===== config.mk =====
export PLATFORM = asap7
export DESIGN_NAME = idli_sqi_ctrl_m
export DESIGN_NICKNAME = d
export VERILOG_FILES = /design/src/rtl/idli_sqi_ctrl_m_pkg.sv /design/src/rtl/idli_sqi_ctrl_m.sv
export SDC_FILE = /design/constraint.sdc
export NUM_CORES = 1
export LEC_CHECK = 0
export BUFFER_PORTS_ARGS = -buffer_cell BUFx4_ASAP7_75t_R
export CELL_PAD_IN_SITES_DETAIL_PLACEMENT = 0
export CELL_PAD_IN_SITES_GLOBAL_PLACEMENT = 1
export CORE_UTILIZATION = 35
export CORNER = BC
export CTS_BUF_LIST = BUFx4_ASAP7_75t_R BUFx8_ASAP7_75t_R BUFx16f_ASAP7_75t_R
export DETAILED_ROUTE_END_ITERATION = 8
export PLACE_DENSITY_LB_ADDON = 0.25
export SLEW_MARGIN = 15
export SYNTH_ARGS = -nofsm -noshare
export SYNTH_HDL_FRONTEND = slang
export SYNTH_SLANG_ARGS = --single-unit

===== constraint.sdc =====
# times in ps, capacitances in fF
create_clock -name i_sqi_gck -period 250 [get_ports i_sqi_gck]
set_clock_uncertainty 15 [all_clocks]
set_input_delay 12.5 -clock i_sqi_gck [delete_from_list [all_inputs] [get_ports i_sqi_gck]]
set_output_delay 12.5 -clock i_sqi_gck [all_outputs]
set_load 3 [all_outputs]

===== src/rtl/idli_sqi_ctrl_m_pkg.sv =====
// Shared types and constants for the SQI memory controller.
// Command, address-phase and nibble-length definitions live here.
package idli_sqi_ctrl_m_pkg;

    typedef enum logic {
        SQI_MODE_IN  = 1'b0,
        SQI_MODE_OUT = 1'b1
    } sqi_io_mode_t;

    typedef enum logic [2:0] {
        SQI_ST_IDLE,
        SQI_ST_CMD,
        SQI_ST_ADDR,
        SQI_ST_DUMMY,
        SQI_ST_DATA,
        SQI_ST_DONE
    } sqi_state_t;

    localparam logic [7:0] SQI_CMD_READ  = 8'h03;
    localparam logic [7:0] SQI_CMD_WRITE = 8'h02;

    localparam logic [3:0] SQI_LEN_CMD   = 4'd2;
    localparam logic [3:0] SQI_LEN_ADDR  = 4'd6;
    localparam logic [3:0] SQI_LEN_DUMMY = 4'd2;
    localparam logic [3:0] SQI_LEN_DATA  = 4'd4;

    // Word address to 24-bit byte address sent on the bus.
    function automatic logic [23:0] sqi_byte_addr(input logic [15:0] word_addr);
        return {7'b0, word_addr, 1'b0};
    endfunction

endpackage


===== src/rtl/idli_sqi_ctrl_m.sv =====
// SQI (quad-SPI) memory controller: one 16-bit word per request, read or write.
// Frame is CMD(2) ADDR(6) [DUMMY(2)] DATA(4) nibbles, followed by one DONE cycle.
module idli_sqi_ctrl_m
    import idli_sqi_ctrl_m_pkg::*;
(
    input  logic         i_sqi_gck,
    input  logic         i_sqi_rst_n,
    input  logic         i_sqi_req_vld,
    output logic         o_sqi_req_acp,
    input  logic         i_sqi_req_wr,
    input  logic [15:0]  i_sqi_req_addr,
    input  logic [15:0]  i_sqi_req_data,
    output logic         o_sqi_rsp_vld,
    output logic [15:0]  o_sqi_rsp_data,
    output logic         o_sqi_mem_sck,
    output logic         o_sqi_mem_cs,
    output sqi_io_mode_t o_sqi_mem_io_mode,
    input  logic [3:0]   i_sqi_mem_sio,
    output logic [3:0]   o_sqi_mem_sio
);

    sqi_state_t   state_q;
    logic [3:0]   cnt_q;
    logic         wr_q;
    logic [3:0]   cmd_lo_q;
    logic [23:0]  ac_q;
    logic [15:0]  wdat_q;
    logic [15:0]  rdat_q;
    logic         acp_q;
    logic         cs_q;
    sqi_io_mode_t mode_q;
    logic [3:0]   sio_q;
    logic         rsp_vld_q;
    logic [15:0]  rsp_data_q;
    logic [7:0]   cmd_w;

    always_comb begin
        cmd_w = i_sqi_req_wr ? SQI_CMD_WRITE : SQI_CMD_READ;
    end

    // Outputs are registered alongside the state they belong to, so each
    // output reflects the state it was loaded with on the same edge.
    always_ff @(posedge i_sqi_gck or negedge i_sqi_rst_n) begin
        if (!i_sqi_rst_n) begin
            state_q    <= SQI_ST_IDLE;
            cnt_q      <= '0;
            wr_q       <= 1'b0;
            cmd_lo_q   <= '0;
            ac_q       <= '0;
            wdat_q     <= '0;
            rdat_q     <= '0;
            acp_q      <= 1'b1;
            cs_q       <= 1'b1;
            mode_q     <= SQI_MODE_OUT;
            sio_q      <= '0;
            rsp_vld_q  <= 1'b0;
            rsp_data_q <= '0;
        end else begin
            rsp_vld_q <= 1'b0;
            unique case (state_q)
                SQI_ST_IDLE: begin
                    if (i_sqi_req_vld && acp_q) begin
                        state_q  <= SQI_ST_CMD;
                        cnt_q    <= SQI_LEN_CMD - 4'd1;
                        wr_q     <= i_sqi_req_wr;
                        cmd_lo_q <= cmd_w[3:0];
                        ac_q     <= sqi_byte_addr(i_sqi_req_addr);
                        wdat_q   <= i_sqi_req_data;
                        acp_q    <= 1'b0;
                        cs_q     <= 1'b0;
                        sio_q    <= cmd_w[7:4];
                    end
                end
                SQI_ST_CMD: begin
                    if (cnt_q != 4'd0) begin
                        cnt_q <= cnt_q - 4'd1;
                        sio_q <= cmd_lo_q;
                    end else begin
                        state_q <= SQI_ST_ADDR;
                        cnt_q   <= SQI_LEN_ADDR - 4'd1;
                        sio_q   <= ac_q[23:20];
                        ac_q    <= ac_q << 4;
                    end
                end
                SQI_ST_ADDR: begin
                    if (cnt_q != 4'd0) begin
                        cnt_q <= cnt_q - 4'd1;
                        sio_q <= ac_q[23:20];
                        ac_q  <= ac_q << 4;
                    end else if (wr_q) begin
                        state_q <= SQI_ST_DATA;
                        cnt_q   <= SQI_LEN_DATA - 4'd1;
                        sio_q   <= wdat_q[15:12];
                        wdat_q  <= wdat_q << 4;
                    end else begin
                        state_q <= SQI_ST_DUMMY;
                        cnt_q   <= SQI_LEN_DUMMY - 4'd1;
                        mode_q  <= SQI_MODE_IN;
                        sio_q   <= '0;
                    end
                end
                SQI_ST_DUMMY: begin
                    if (cnt_q != 4'd0) begin
                        cnt_q <= cnt_q - 4'd1;
                    end else begin
                        state_q <= SQI_ST_DATA;
                        cnt_q   <= SQI_LEN_DATA - 4'd1;
                    end
                end
                SQI_ST_DATA: begin
                    if (!wr_q) begin
                        rdat_q <= {rdat_q[11:0], i_sqi_mem_sio};
                    end
                    if (cnt_q != 4'd0) begin
                        cnt_q <= cnt_q - 4'd1;
                        if (wr_q) begin
                            sio_q  <= wdat_q[15:12];
                            wdat_q <= wdat_q << 4;
                        end
                    end else begin
                        state_q   <= SQI_ST_DONE;
                        cnt_q     <= '0;
                        cs_q      <= 1'b1;
                        mode_q    <= SQI_MODE_OUT;
                        sio_q     <= '0;
                        rsp_vld_q <= 1'b1;
                        if (!wr_q) begin
                            rsp_data_q <= {rdat_q[11:0], i_sqi_mem_sio};
                        end
                    end
                end
                SQI_ST_DONE: begin
                    state_q <= SQI_ST_IDLE;
                    acp_q   <= 1'b1;
                end
                default: begin
                    state_q <= SQI_ST_IDLE;
                    cnt_q   <= '0;
                    acp_q   <= 1'b1;
                    cs_q    <= 1'b1;
                    mode_q  <= SQI_MODE_OUT;
                    sio_q   <= '0;
                end
            endcase
        end
    end

    assign o_sqi_mem_sck     = i_sqi_gck;
    assign o_sqi_req_acp     = acp_q;
    assign o_sqi_rsp_vld     = rsp_vld_q;
    assign o_sqi_rsp_data    = rsp_data_q;
    assign o_sqi_mem_cs      = cs_q;
    assign o_sqi_mem_io_mode = mode_q;
    assign o_sqi_mem_sio     = sio_q;

endmodule


===== asap7_excerpts/config.mk =====
# From asap7/config.mk (excerpt)
# A value set with ?= is a default, which the design's own settings replace.
export DONT_USE_CELLS          = *x1p*_ASAP7* *xp*_ASAP7*
export DONT_USE_CELLS          += SDF* ICG*
export IO_PLACER_H             ?= M4
export IO_PLACER_V             ?= M5
export MIN_ROUTING_LAYER       ?= M2
export MIN_CLK_ROUTING_LAYER   ?= M4
export MAX_ROUTING_LAYER       ?= M7

===== asap7_excerpts/tech.lef =====
# From asap7/lef/asap7_tech_1x_201209.lef (excerpt)
LAYER M2
  TYPE ROUTING ;
  DIRECTION HORIZONTAL ;
  WIDTH 0.018 ;
  PITCH 0.045 0.036 ;
END M2
LAYER M3
  TYPE ROUTING ;
  DIRECTION VERTICAL ;
  PITCH 0.036 ;
  WIDTH 0.018 ;
END M3
LAYER M4
  TYPE ROUTING ;
  DIRECTION HORIZONTAL ;
  PITCH 0.048 ;
  WIDTH 0.024 ;
END M4
LAYER M5
  TYPE ROUTING ;
  DIRECTION VERTICAL ;
  PITCH 0.048 ;
  WIDTH 0.024 ;
END M5
LAYER M6
  TYPE ROUTING ;
  DIRECTION HORIZONTAL ;
  PITCH 0.064 ;
  WIDTH 0.032 ;
END M6
LAYER M7
  TYPE ROUTING ;
  DIRECTION VERTICAL ;
  PITCH 0.064 ;
  WIDTH 0.032 ;
  TYPE ROUTING ;
  DIRECTION VERTICAL ;
END M7
# From asap7/lef/asap7sc7p5t_28_R_1x_220121a.lef (excerpt)
SITE asap7sc7p5t
  CLASS CORE ;
  SIZE 0.054 BY 0.270 ;
END asap7sc7p5t

===== asap7_excerpts/setRC.tcl =====
# From asap7/setRC.tcl (excerpt)
# kohm/um and fF/um, for estimates until the routed wires are extracted.
set_layer_rc -layer M2 -resistance 4.62311E-02 -capacitance 1.84542E-01
set_layer_rc -layer M3 -resistance 3.63251E-02 -capacitance 1.53955E-01
set_layer_rc -layer M4 -resistance 2.03083E-02 -capacitance 1.89434E-01
set_layer_rc -layer M5 -resistance 1.93005E-02 -capacitance 1.71593E-01
set_layer_rc -layer M6 -resistance 1.18619E-02 -capacitance 1.76146E-01
set_layer_rc -layer M7 -resistance 1.25311E-02 -capacitance 1.47030E-01
set_wire_rc -signal -resistance 3.23151E-02 -capacitance 1.73323E-01
set_wire_rc -clock -resistance 5.13971E-02 -capacitance 1.44549E-01

===== asap7_excerpts/cells.lib =====
/* Parts of the Liberty data used for synthesis and timing (excerpt, values as in the source).
   Cells: for some kinds of gate, the type with the most total area after synthesis of run 1. The
   tables are samples, cut to their first index points. Units and nominal conditions, the same in
   each file, are given once. Other cells, attributes and tables are omitted. */
/* asap7/lib/NLDM/asap7sc7p5t_AO_RVT_FF_nldm_211120.lib.gz */
library (asap7sc7p5t_AO_RVT_FF_nldm_211120) {
  delay_model : table_lookup;
  capacitive_load_unit (1,ff);
  leakage_power_unit : "1pW";
  time_unit : "1ps";
  voltage_unit : "1V";
  input_threshold_pct_fall : 50;
  input_threshold_pct_rise : 50;
  nom_temperature : 0;
  nom_voltage : 0.77;
  output_threshold_pct_fall : 50;
  output_threshold_pct_rise : 50;
  slew_lower_threshold_pct_fall : 10;
  slew_lower_threshold_pct_rise : 10;
  slew_upper_threshold_pct_fall : 90;
  slew_upper_threshold_pct_rise : 90;
  operating_conditions (PVT_0P77V_0C) {
    process : 1;
    temperature : 0;
    voltage : 0.77;
  }
  power_lut_template (power_template_7x7_x1) {
    variable_1 : input_transition_time;
    variable_2 : total_output_net_capacitance;
  }
  cell (AOI21x1_ASAP7_75t_R) {
    area : 0.11664;
    leakage_power () {
      value : 80.7926;
    }
    pin (Y) {
      direction : output;
      function : "(!A1 * !B) + (!A2 * !B)";
      max_capacitance : 23.04;
      internal_power () {
        related_pin : "B";
        when : "(!A1 * !A2)";
        rise_power (power_template_7x7_x1) {
          index_1 ("5, 10");
          index_2 ("0.36, 0.72");
          values ( \
            "0.3248, 0.329582", \
            "0.319334, 0.321987" \
          );
        }
      }
    }
    pin (A1) {
      direction : input;
      capacitance : 1.23979;
    }
    pin (A2) {
      direction : input;
      capacitance : 1.08977;
    }
    pin (B) {
      direction : input;
      capacitance : 1.24162;
    }
  }
}
/* asap7/lib/NLDM/asap7sc7p5t_SIMPLE_RVT_FF_nldm_211120.lib.gz */
library (asap7sc7p5t_SIMPLE_RVT_FF_nldm_250407) {
  cell (NAND2x1_ASAP7_75t_R) {
    area : 0.08748;
    cell_leakage_power : 73.0228;
    leakage_power () {
      value : 73.0228;
    }
    pin (Y) {
      direction : output;
      function : "(!A) + (!B)";
      max_capacitance : 46.08;
    }
    pin (A) {
      direction : input;
      capacitance : 1.07898;
    }
    pin (B) {
      direction : input;
      capacitance : 1.08055;
    }
  }
}
/* asap7/lib/NLDM/asap7sc7p5t_SEQ_RVT_FF_nldm_220123.lib */
library (asap7sc7p5t_SEQ_RVT_FF_nldm_220123) {
  power_lut_template (passive_power_template_7x1) {
    variable_1 : input_transition_time;
  }
  cell (DFFASRHQNx1_ASAP7_75t_R) {
    area : 0.37908;
    leakage_power () {
      value : 190.671;
    }
    pin (QN) {
      direction : output;
      function : "IQN";
      max_capacitance : 46.08;
    }
    pin (CLK) {
      direction : input;
      capacitance : 0.503152;
      internal_power () {
        when : "(!D * !RESETN * !SETN * !QN)";
        rise_power (passive_power_template_7x1) {
          index_1 ("5, 10");
          values ( \
            "0.3345, 0.32966" \
          );
        }
      }
    }
    pin (D) {
      direction : input;
      capacitance : 0.623429;
    }
    pin (RESETN) {
      direction : input;
      capacitance : 0.802909;
    }
    pin (SETN) {
      direction : input;
      capacitance : 1.16446;
    }
    ff (IQN,IQNN) {
      clear : "!SETN";
      clocked_on : "CLK";
      next_state : "!D";
      preset : "!RESETN";
    }
  }
}

# The excerpt's cells in the synthesized netlist of run 1
# synth_cell_usage
cell	count	area_um2
DFFASRHQNx1	85	32.222
AOI21x1	37	4.316
NAND2x1	49	4.287
types not in the excerpt (33)	235	21.593
all cells	406	62.417

==> metrics.cfg, run 1 <==
[global_route]
grt_overflow = 0
grt_max_degree = 61
grtUsageTotal = 0.0672
first_global_vias = 4407
grt_pass1_wl_um = 2030

[route]
drtAntennaViolNets = 0
routed_wl_um = 1220
firstDrtPassIters = 3
num_vias = 4546
avgRoutedWirePerCell_um = 1.60
drt_iter0_drc = 120
route.detailed.drc = 0
viasPerCell = 5.98

[hold_path]
hold_end = wr_q
hold_depth = 5
hold_path.class = input pin to register
hp-start = i_sqi_req_wr

[placed_design]
pre_cts_ws_ps = 8.75
port_buffers = 64
dp_hpwl_um = 845
place.gp.congestion = 0.546
dp_cells = 646

[finish]
nets = 697
area_growth_pct = 34.3
final_core_util = 0.477
mostFrequentLayoutCells = BUFx2 (98), DFFASRHQNx1 (85), TIEHIx1 (85)
drive_above_1_share = 0.417
layout_commonest_cell = BUFx2
antenna_cells = 0
instances_no_fill = 760
n_fill_cell = 932

[setup_path]
worstReg2RegStart = state_q[2]
cp.required_ps = 270
worstReg2RegEnd = o_sqi_rsp_data[13]
critPathLaunchType = register
cp.arrival_ps = 261
worstPathCellList = INVx2 -> AND3x1 -> AND2x2 -> OA21x2
reg2regPathDepth = 4
rrSetupSlack_ps = 9
end_kind = register
slowest_delay_ps = 70
slowest_stage = DFFASRHQNx1
critPathKind = register to register
cp_max_fo = 24

[timing]
fmax_ghz = 4.16
slew_violations = 0
rsz0062_at_grt = no
fin_ws_ps = 9.37
setup_violations = 0
tns_ps = 0
fin_crit_ps = 241
fin_crit_sh = 0.963
worst_pin_slew_ps = 253
hold_viol_final = 0
slew_headroom = 0.211

[clock_network]
numCtsBuffers = 9
cts_tree = done
cts_buffer_depth = 2
root_buffer = BUFx4
cts_setup_buffers = 0
clk_latency_ps = 48
clk_pin_slew_worst_paths_ps = 19
htreeDepth = 3

[die]
dieArea_um2 = 236
rows = 49
fp.dieH_um = 15.4
io_pins = 65
core_area_um2 = 176
die_width_um = 15.4
start_util = 0.355

[synth]
yosysTopAreaCellShare = 0.516
synth.largest_area_cell = DFFASRHQNx1
synthCells = 406
synth_area_leaders = DFFASRHQNx1 (52%), AOI21x1 (6.9%), NAND2x1 (6.9%), OA211x2 (4.9%), OA21x2 (4.3%)
ys_seq_area_frac = 0.516
yosys_warnings = 1
yosysUniqueCellTypes = 36
syn_area_um2 = 62.4
avgSynthCellArea_um2 = 0.154
synth_seq_cells = 85

[power]
finalPower_w = 0.00307
cellLeakagePower_nw = 41.4
p_per_area_nw_per_um2 = 36600
ir_drop_mv = 7.25

[outcome]
status = finished, final reports clean

[run]
cap_violations = 0

[cells in the mapped netlist, drive strengths merged]
| master | instances |
|---|---|
| DFFASRHQN | 85 |
| NAND2 | 50 |
| INV | 40 |
| AOI21 | 37 |
| OA211 | 26 |
| OA21 | 26 |
| AO21 | 25 |
| BUF | 25 |
| AND3 | 21 |
| AND2 | 15 |
| OR3 | 11 |
| NOR2 | 10 |
| OAI21 | 9 |
| AND4 | 4 |
| AOI22 | 3 |
| NAND3 | 2 |
| OAI22 | 2 |
| OR4 | 2 |
| OR5 | 2 |
| XNOR2 | 2 |
| XOR2 | 2 |
| AO221 | 1 |
| AO22 | 1 |
| AO32 | 1 |
| AOI221 | 1 |
| MAJ | 1 |
| OR2 | 1 |
| TIEHI | 1 |
[power by group]
part	internal, W	switching (W)
Sequential	0.000868	0.000179
Clock	0.000134	0.000189
Combinational	0.000824	0.000875
[critical path, delay by kind of cell (launching register included)]
kind,cells,cell delay (ps)
buffers and inverters,1,29
AOI/OAI and AO/OA,1,27
and+or+nand+nor,2,76
DFF,1,70
[metal layers]
metal  wire length [µm]  vias up  share of wire  global-route usage
M1                    -     1795              -                   -
M2                  503     2530           0.41               0.156
M3                  586      176           0.48               0.130
M4                   85       45          0.070              0.0239
M5                   41        0          0.034              0.0202
M6                    0        0              0                   0
M7                    0        -              0                   0
[area by class of cell]
| class | instances | area [µm²] | area share |
|---|---|---|---|
| tie cells | 85 | 3.72 | 0.0443 |
| repair buffers | 180 | 15.5 | 0.185 |
| flip-flops and latches | 85 | 32.2 | 0.384 |
| clock buffers | 12 | 1.30 | 0.0155 |
| well taps | 98 | 2.86 | 0.0341 |
| clock inverters | 5 | 0.394 | 0.00470 |
| inverters | 40 | 1.76 | 0.0210 |
| multi-input cells | 255 | 26.1 | 0.311 |
[sequential cells by signal (all words and copies together) (netlist names)]
register           count
o_sqi_rsp_data        16
rdat_q                12
wr_q                   1
o_sqi_mem_cs           1
state_q                3
o_sqi_rsp_vld          1
cmd_lo_q               2
o_sqi_mem_sio          4
o_sqi_mem_io_mode      1
cnt_q                  4
wdat_q                16
ac_q                  23
o_sqi_req_acp          1
[per-stage QoR]
step | area [µm²] | hold WS, ps
after global routing | 83.8 | 1.72
after detailed placement | 75.1 | 14.0
final | 83.8 | 3.63
after floorplan | 66.1 | -28.3
after CTS | 83.8 | 2.27
after global placement | 75.1 | 14.0
[worst max path at each step]
stage,from,to,slack (ps),cells past startpoint
floorplan,cnt_q[0],ac_q[22],23,7
global placement,state_q[1],ac_q[4],10,6
detailed placement,state_q[1],ac_q[1],9,6
CTS,state_q[1],ac_q[1],5,6
global route,state_q[2],wdat_q[2],0.3,5
finish,state_q[2],o_sqi_rsp_data[13],9,4
[logic make-up (layout without fill, tap and decap cells)]
kind of cell / after synthesis / after routing / share of synthesized area
AOI/OAI and AO/OA: 132 / 132 / 0.233
and+or+nand+nor: 118 / 118 / 0.172
DFF: 85 / 85 / 0.516
buffers and inverters: 65 / 237 / 0.0649
xor gates and xnor gates: 4 / 4 / 0.0103
adders and majority gates: 1 / 1 / 0.00210
other: 1 / 85 / 0.000701
[repair_timing]
| item | CTS | global route |
|---|---|---|
| hold endpoints to repair | 108 | 0 |
| setup endpoints to repair | 0 | 11 |
| hold buffers | 98 | 0 |
| resized for setup | 0 | 1 |
Note: power is estimated with default switching activity, not from simulation.
==> inputs of run 2 (changes only) <==
Settings changed: ABC_AREA set to 1, CTS_CLUSTER_DIAMETER set to 15.
==> metrics.cfg, run 2 <==
[finish]
instances_no_fill = 873  ; was 760
nets = 804  ; was 697
top_register = ac_q  ; unchanged
drive_above_1_share = 0.334  ; was 0.417
antenna_cells = 0  ; unchanged
largest_reg_flops = 23  ; unchanged
mostFrequentLayoutCells = BUFx2 (121), DFFASRHQNx1 (85), TIEHIx1 (85)  ; was BUFx2 (98), DFFASRHQNx1 (85), TIEHIx1 (85)
area_growth_pct = 33.0  ; was 34.3%
n_fill_cell = 1018  ; was 932
layout_commonest_cell = BUFx2  ; unchanged

[route]
drt_iter0_drc = 93  ; was 120
num_vias = 5066  ; was 4546
routed_wl_um = 1400  ; was 1220 µm
drtAntennaViolNets = 0  ; unchanged
viasPerCell = 5.80  ; was 5.98
avgRoutedWirePerCell_um = 1.60  ; about the same
route.detailed.drc = 0  ; unchanged
firstDrtPassIters = 3  ; unchanged

[clock_network]
cts_tree = done  ; unchanged
root_buffer = BUFx4  ; unchanged
clk_latency_ps = 51  ; was 48 ps
htreeDepth = 3  ; unchanged
clk_pin_slew_worst_paths_ps = 23  ; was 19 ps
cts_buffer_depth = 2  ; unchanged
numCtsBuffers = 9  ; unchanged

[synth]
synth_seq_cells = 85  ; unchanged
yosysTopAreaCellShare = 0.454  ; was 0.516
synthCells = 491  ; was 406
yosys_warnings = 1  ; unchanged
ys_seq_area_frac = 0.454  ; was 0.516
synth_most_common_cell = DFFASRHQNx1  ; unchanged
synthTopCellsByCount = DFFASRHQNx1 (85), INVx1 (70), NOR2x1 (60), OAI21x1 (60), AO21x1 (49)  ; was DFFASRHQNx1 (85), NAND2x1 (49), INVx1 (39), AOI21x1 (37)
synth.largest_area_cell = DFFASRHQNx1  ; unchanged
synth_ff_type = DFFASRHQNx1  ; unchanged
syn_area_um2 = 71.0  ; was 62.4 µm²
synth-async-reset-ratio = 1.00  ; unchanged
avgSynthCellArea_um2 = 0.145  ; was 0.154 µm²
yosysUniqueCellTypes = 29  ; was 36
synth_area_leaders = DFFASRHQNx1 (45%), OAI21x1 (9.9%), NOR2x1 (7.4%), AO21x1 (6.0%), AOI21x1 (5.3%)  ; was DFFASRHQNx1 (52%), AOI21x1 (6.9%), NAND2x1 (6.9%), OA211x2 (4.9%), OA21x2 (4.3%)

[global_route]
grt_overflow = 0  ; unchanged
m2_usage = 0.147  ; was 0.156
grtUsageTotal = 0.0691  ; was 0.0672
grt_pass1_wl_um = 2390  ; was 2030 µm
grt_busiest_layer = M2  ; unchanged
m3_usage = 0.146  ; was 0.130
m4_usage = 0.0173  ; was 0.0239
first_global_vias = 5175  ; was 4407
grt_max_degree = 49  ; was 61

[power]
p_comb_frac = 0.612  ; was 0.554
p_per_area_nw_per_um2 = 33900  ; was 36600 nW/µm²
switching_share = 0.497  ; was 0.405
pwr-share-seq = 0.280  ; was 0.341
p_int_w = 0.00161  ; was 0.00183 W
ir_drop_mv = 9.46  ; was 7.25 mV
cellLeakagePower_nw = 45.4  ; was 41.4 nW
finalPower_w = 0.00320  ; was 0.00307 W
clockPowerShare = 0.108  ; was 0.105
switching_power_w = 0.00159  ; was 0.00124 W

[setup_path]
critPathLaunchType = register  ; unchanged
end_kind = register  ; unchanged
crit_top_cell = NAND2x2
cp.required_ps = 271  ; was 270 ps
slowest_delay_ps = 68  ; was 70 ps
slowest_stage = DFFASRHQNx1  ; unchanged
cp_max_fo = 16  ; was 24
critPathKind = register to register  ; unchanged
critical-path-top-delay-family = simple AND/OR/NAND/NOR gates  ; unchanged
crit_buf_inv = 0  ; was 1
path_depth = 7  ; was 4
cp.arrival_ps = 262  ; was 261 ps
reg2regPathDepth = 7  ; was 4
worstPathCellList = AND2x2 -> NAND2x2 -> NAND2x2 -> NAND2x2 -> NAND2x2 -> OAI21x1 -> OAI21x1  ; was INVx2 -> AND3x1 -> AND2x2 -> OA21x2

[hold_path]
hold_depth = 6  ; was 5
hold_path.class = input pin to register  ; unchanged

[die]
core_area_um2 = 199  ; was 176 µm²
fp.dieH_um = 16.2  ; was 15.4 µm
io_pins = 65  ; unchanged
rows = 52  ; was 49
die_width_um = 16.2  ; was 15.4 µm
dieArea_um2 = 264  ; was 236 µm²
start_util = 0.356  ; was 0.355

[timing]
worst_pin_slew_ps = 144  ; was 253 ps
fin_crit_ps = 242  ; was 241 ps
hold_viol_final = 0  ; unchanged
rsz0062_at_grt = no  ; unchanged
fin_hold_ws_ps = 5.04  ; was 3.63 ps
slew_violations = 0  ; unchanged
tns_ps = 0  ; unchanged
fin_crit_sh = 0.966  ; was 0.963
fmax_ghz = 4.14  ; was 4.16 GHz
slew_headroom = 0.551  ; was 0.211
setup_violations = 0  ; unchanged
fin_ws_ps = 8.38  ; was 9.37 ps

[placed_design]
dp_cells = 733  ; was 646
dp_hpwl_um = 962  ; was 845 µm
port_buffers = 64  ; unchanged
place.gp.congestion = 0.548  ; was 0.546
pre_cts_ws_ps = 11.4  ; was 8.75 ps

[outcome]
status = finished, final reports clean  ; unchanged

[run]
cap_violations = 0  ; unchanged

run 2: changes by cell type after synthesis, moves of 8 or more:
| cell | delta |
|---|---|
| OA21x2 | -20 |
| AND2x2 | -8 |
| OAI21x1 | +51 |
| NAND2x1 | -14 |
| NAND2x2 | +9 |
| NAND3x1 | +14 |
| INVx1 | +31 |
| NOR2x1 | +51 |
| AND3x1 | -11 |
| OA211x2 | -26 |
| OR3x1 | -11 |
| AO21x1 | +24 |
run 2: through the flow:
step,area (µm²),utilization
after floorplan,74.7,-
after global placement,82.9,0.416
after detailed placement,82.9,0.416
after CTS,94.0,0.471
after global routing,94.4,0.474
final,94.4,0.474
run 2: final cells by class:
| type | count | area (µm²) | share of cell area |
|---|---|---|---|
| Clock buffer | 10 | 1.02 | 0.0108 |
| Clock inverter | 7 | 1.37 | 0.0145 |
| Inverter | 77 | 3.54 | 0.0375 |
| Multi-Input combinational cell | 303 | 32.4 | 0.343 |
| Sequential cell | 85 | 32.2 | 0.341 |
| Tap cell | 104 | 3.03 | 0.0321 |
| Tie cell | 85 | 3.72 | 0.0394 |
| Timing Repair Buffer | 202 | 17.2 | 0.182 |
run 2: routing by layer:
metal,vias to the layer above,routed length [µm]
M7,-,0
M6,0,0
M5,0,55
M4,57,68
M3,168,732
M2,2812,541
M1,2029,-
run 2: timing repair:
action / 4_1_cts / 5_1_grt
hold buffers: 121 / 0
setup buffers: 0 / 3
gates resized for setup: 0 / 1
endpoints found under the setup margin: 0 / 14
endpoints found under the hold margin: 122 / 0
run 2: power groups by stage:
stage	clock network, W	registers [W]	logic, W
2_1_floorplan	0.0000127	0.000890	0.00174
3_3_place_gp	0.0000168	0.000922	0.00186
3_5_place_dp	0.0000168	0.000923	0.00187
4_1_cts	0.000353	0.000908	0.00194
5_1_grt	0.000366	0.000907	0.00206
6_report	0.000345	0.000895	0.00196
run 2: final timing paths:
path	slack (ps)	from	endpoint
min in group asynchronous	7	i_sqi_rst_n	o_sqi_rsp_data[8]
max	8	state_q[1]	wdat_q[6]
min reg2reg	23	cmd_lo_q[1]	cmd_lo_q[1]
max in group asynchronous	145	i_sqi_rst_n	o_sqi_mem_io_mode
min	5	i_sqi_req_vld	wr_q
max reg2reg	8	state_q[1]	wdat_q[6]
run 2: cell families (layout without fill, tap and decap cells):
kind of cell | Yosys count | in the layout | synth area share
buf+inv | 102 | 296 | 0.0906
simple gates | 145 | 145 | 0.213
xor+xnor | 1 | 1 | 0.00226
compound gates | 157 | 157 | 0.239
flops | 85 | 85 | 0.454
other cells | 1 | 85 | 0.000616
run 2: worst reg2reg max path, stage delays in order, from the launching register on:
cell,delay [ps]
DFFASRHQNx1,68
AND2x2,30
NAND2x2,14
NAND2x2,21
NAND2x2,16
NAND2x2,38
OAI21x1,18
OAI21x1,8
==> inputs of run 3 (changes only) <==
Clock period 250 ps to 240 ps, I/O delays scaled along.
==> metrics.cfg, run 3 (same netlist as run 2, synthesis figures left out) <==
[outcome]
status = finished, final reports clean  ; unchanged

[finish]
area_growth_pct = 33.0  ; about the same
antenna_cells = 0  ; unchanged
nets = 805  ; was 804
largest_reg_flops = 23  ; unchanged
drive_above_1_share = 0.334  ; about the same
mostFrequentLayoutCells = BUFx2 (120), DFFASRHQNx1 (85), TIEHIx1 (85)  ; was BUFx2 (121), DFFASRHQNx1 (85), TIEHIx1 (85)
top_register = ac_q  ; unchanged
layout_commonest_cell = BUFx2  ; unchanged
final_core_util = 0.473  ; was 0.474
final_area_um2 = 94.4  ; about the same
n_fill_cell = 1017  ; was 1018

[timing]
rsz0062_at_grt = no  ; unchanged
tns_ps = 0  ; unchanged
fin_crit_sh = 0.966  ; about the same
slew_headroom = 0.695  ; was 0.551
fin_crit_ps = 232  ; was 242 ps
hold_viol_final = 0  ; unchanged
setup_violations = 0  ; unchanged
worst_pin_slew_ps = 97.7  ; was 144 ps
fin_ws_ps = 8.19  ; was 8.38 ps
fmax_ghz = 4.31  ; was 4.14 GHz
slew_violations = 0  ; unchanged

[route]
routed_wl_um = 1390  ; was 1400 µm
avgRoutedWirePerCell_um = 1.58  ; was 1.60 µm
viasPerCell = 5.77  ; was 5.80
drtAntennaViolNets = 0  ; unchanged
num_vias = 5040  ; was 5066
route.detailed.drc = 0  ; unchanged
firstDrtPassIters = 3  ; unchanged
drt_iter0_drc = 94  ; was 93

[die]
io_pins = 65  ; unchanged
rows = 52  ; unchanged
core_area_um2 = 199  ; unchanged
die_width_um = 16.2  ; unchanged
dieArea_um2 = 264  ; unchanged
fp.dieH_um = 16.2  ; unchanged
start_util = 0.356  ; unchanged

[global_route]
grt_max_degree = 74  ; was 49
grtUsageTotal = 0.0685  ; was 0.0691
grt_pass1_wl_um = 2360  ; was 2390 µm
grt_overflow = 0  ; unchanged
first_global_vias = 5077  ; was 5175

[clock_network]
cts_tree = done  ; unchanged
numCtsBuffers = 9  ; unchanged
clk_pin_slew_worst_paths_ps = 21  ; was 23 ps
cts_buffer_depth = 2  ; unchanged
clk_latency_ps = 49  ; was 51 ps
htreeDepth = 3  ; unchanged
root_buffer = BUFx4  ; unchanged

[power]
finalPower_w = 0.00333  ; was 0.00320 W
cellLeakagePower_nw = 45.6  ; was 45.4 nW
p_per_area_nw_per_um2 = 35300  ; was 33900 nW/µm²
switching_share = 0.495  ; was 0.497
clockPowerShare = 0.103  ; was 0.108
p_comb_frac = 0.619  ; was 0.612
pwr-share-seq = 0.278  ; was 0.280
ir_drop_mv = 11.2  ; was 9.46 mV
switching_power_w = 0.00165  ; was 0.00159 W
p_int_w = 0.00168  ; was 0.00161 W

[setup_path]
cp.required_ps = 260  ; was 271 ps
worstPathCellList = BUFx6f -> NAND2x2 -> NOR2x2 -> NAND2x2 -> NAND2x1 -> INVx2 -> NAND2x1 -> NOR2x1 -> AOI21x1  ; was AND2x2 -> NAND2x2 -> NAND2x2 -> NAND2x2 -> NAND2x2 -> OAI21x1 -> OAI21x1
end_kind = register  ; unchanged
critPathLaunchType = register  ; unchanged
rrSetupSlack_ps = 8  ; about the same
cp.arrival_ps = 252  ; was 262 ps
cp_max_fo = 8  ; was 16
crit_buf_inv = 2  ; was 0
critPathKind = register to register  ; unchanged
slowest_stage = DFFASRHQNx1  ; unchanged
slowest_delay_ps = 51  ; was 68 ps
critical-path-top-delay-family = simple AND/OR/NAND/NOR gates  ; unchanged

[placed_design]
port_buffers = 64  ; unchanged
pre_cts_ws_ps = -0.257  ; was 11.4 ps
postPlaceCellArea_um2 = 82.9  ; about the same
place.gp.congestion = 0.570  ; was 0.548
dp_hpwl_um = 960  ; was 962 µm

[run]
cap_violations = 0  ; unchanged

[hold_path]
hold_path.class = input pin to register  ; unchanged

[run 3: cell count changes in the layout (fill, tap and decap cells not counted)]
cell,delta
BUFx3,-1
NOR2x2,-1
BUFx8,+1
INVx5,-2
INVx6,+1
CKINVDCx6p67,-1
BUFx6f,+2
INVx3,+2
BUFx2,-1
NOR2x1,+1
[run 3: final timing paths]
check | from | endpoint | cells after the start
hold / removal | i_sqi_req_data[2] | wdat_q[2] | 6
min in group asynchronous | i_sqi_rst_n | o_sqi_mem_io_mode | 6
max in group asynchronous | i_sqi_rst_n | o_sqi_mem_sio[2] | 6
setup reg to reg | state_q[0] | o_sqi_mem_sio[3] | 9
hold reg to reg | cmd_lo_q[1] | cmd_lo_q[1] | 1
setup / recovery | state_q[0] | o_sqi_mem_sio[3] | 9
[run 3: metal layers]
layer,share of wire,global-route usage,routed length [µm]
M6,0,0,0
M5,0.031,0.0197,43
M4,0.064,0.0205,88
M3,0.51,0.142,713
M2,0.39,0.151,540
M7,0,0,0
[run 3: metrics by stage]
step	hold slack [ps]	cells
6_report	1.87	874
5_1_grt	0.498	874
4_1_cts	0.154	872
3_5_place_dp	13.5	733
3_3_place_gp	13.5	733
2_1_floorplan	-28.8	575
[run 3: layout make-up]
| type | count | area (µm²) | area share |
|---|---|---|---|
| inverter | 77 | 3.54 | 0.0375 |
| clock inverter | 7 | 1.08 | 0.0114 |
| multi-input combinational | 303 | 32.3 | 0.342 |
| tap | 104 | 3.03 | 0.0321 |
| tie | 85 | 3.72 | 0.0394 |
| timing repair buffer | 203 | 17.5 | 0.185 |
| clock buffer | 10 | 1.02 | 0.0108 |
| sequential | 85 | 32.2 | 0.341 |
[run 3: power groups by stage]
stage | combinational (W) | clock (W) | sequential (W)
floorplan | 0.00181 | 0.0000132 | 0.000927
global placement | 0.00195 | 0.0000175 | 0.000959
detailed placement | 0.00196 | 0.0000175 | 0.000961
CTS | 0.00206 | 0.000351 | 0.000934
global route | 0.00217 | 0.000366 | 0.000938
finish | 0.00206 | 0.000344 | 0.000926
[run 3: timing repair]
| item | in CTS | in global routing |
|---|---|---|
| hold buffers | 120 | 1 |
| endpoints found under the setup margin | 16 | 33 |
| setup buffers | 3 | 1 |
| endpoints found under the hold margin | 123 | 1 |
| pin swaps | 0 | 1 |
[run 3: worst reg2reg max path: cells and delay by family (launching register included)]
kind,cells,stage delay [ps]
compound gates,1,10
buf+inv,2,35
flops,1,51
simple gates,6,108
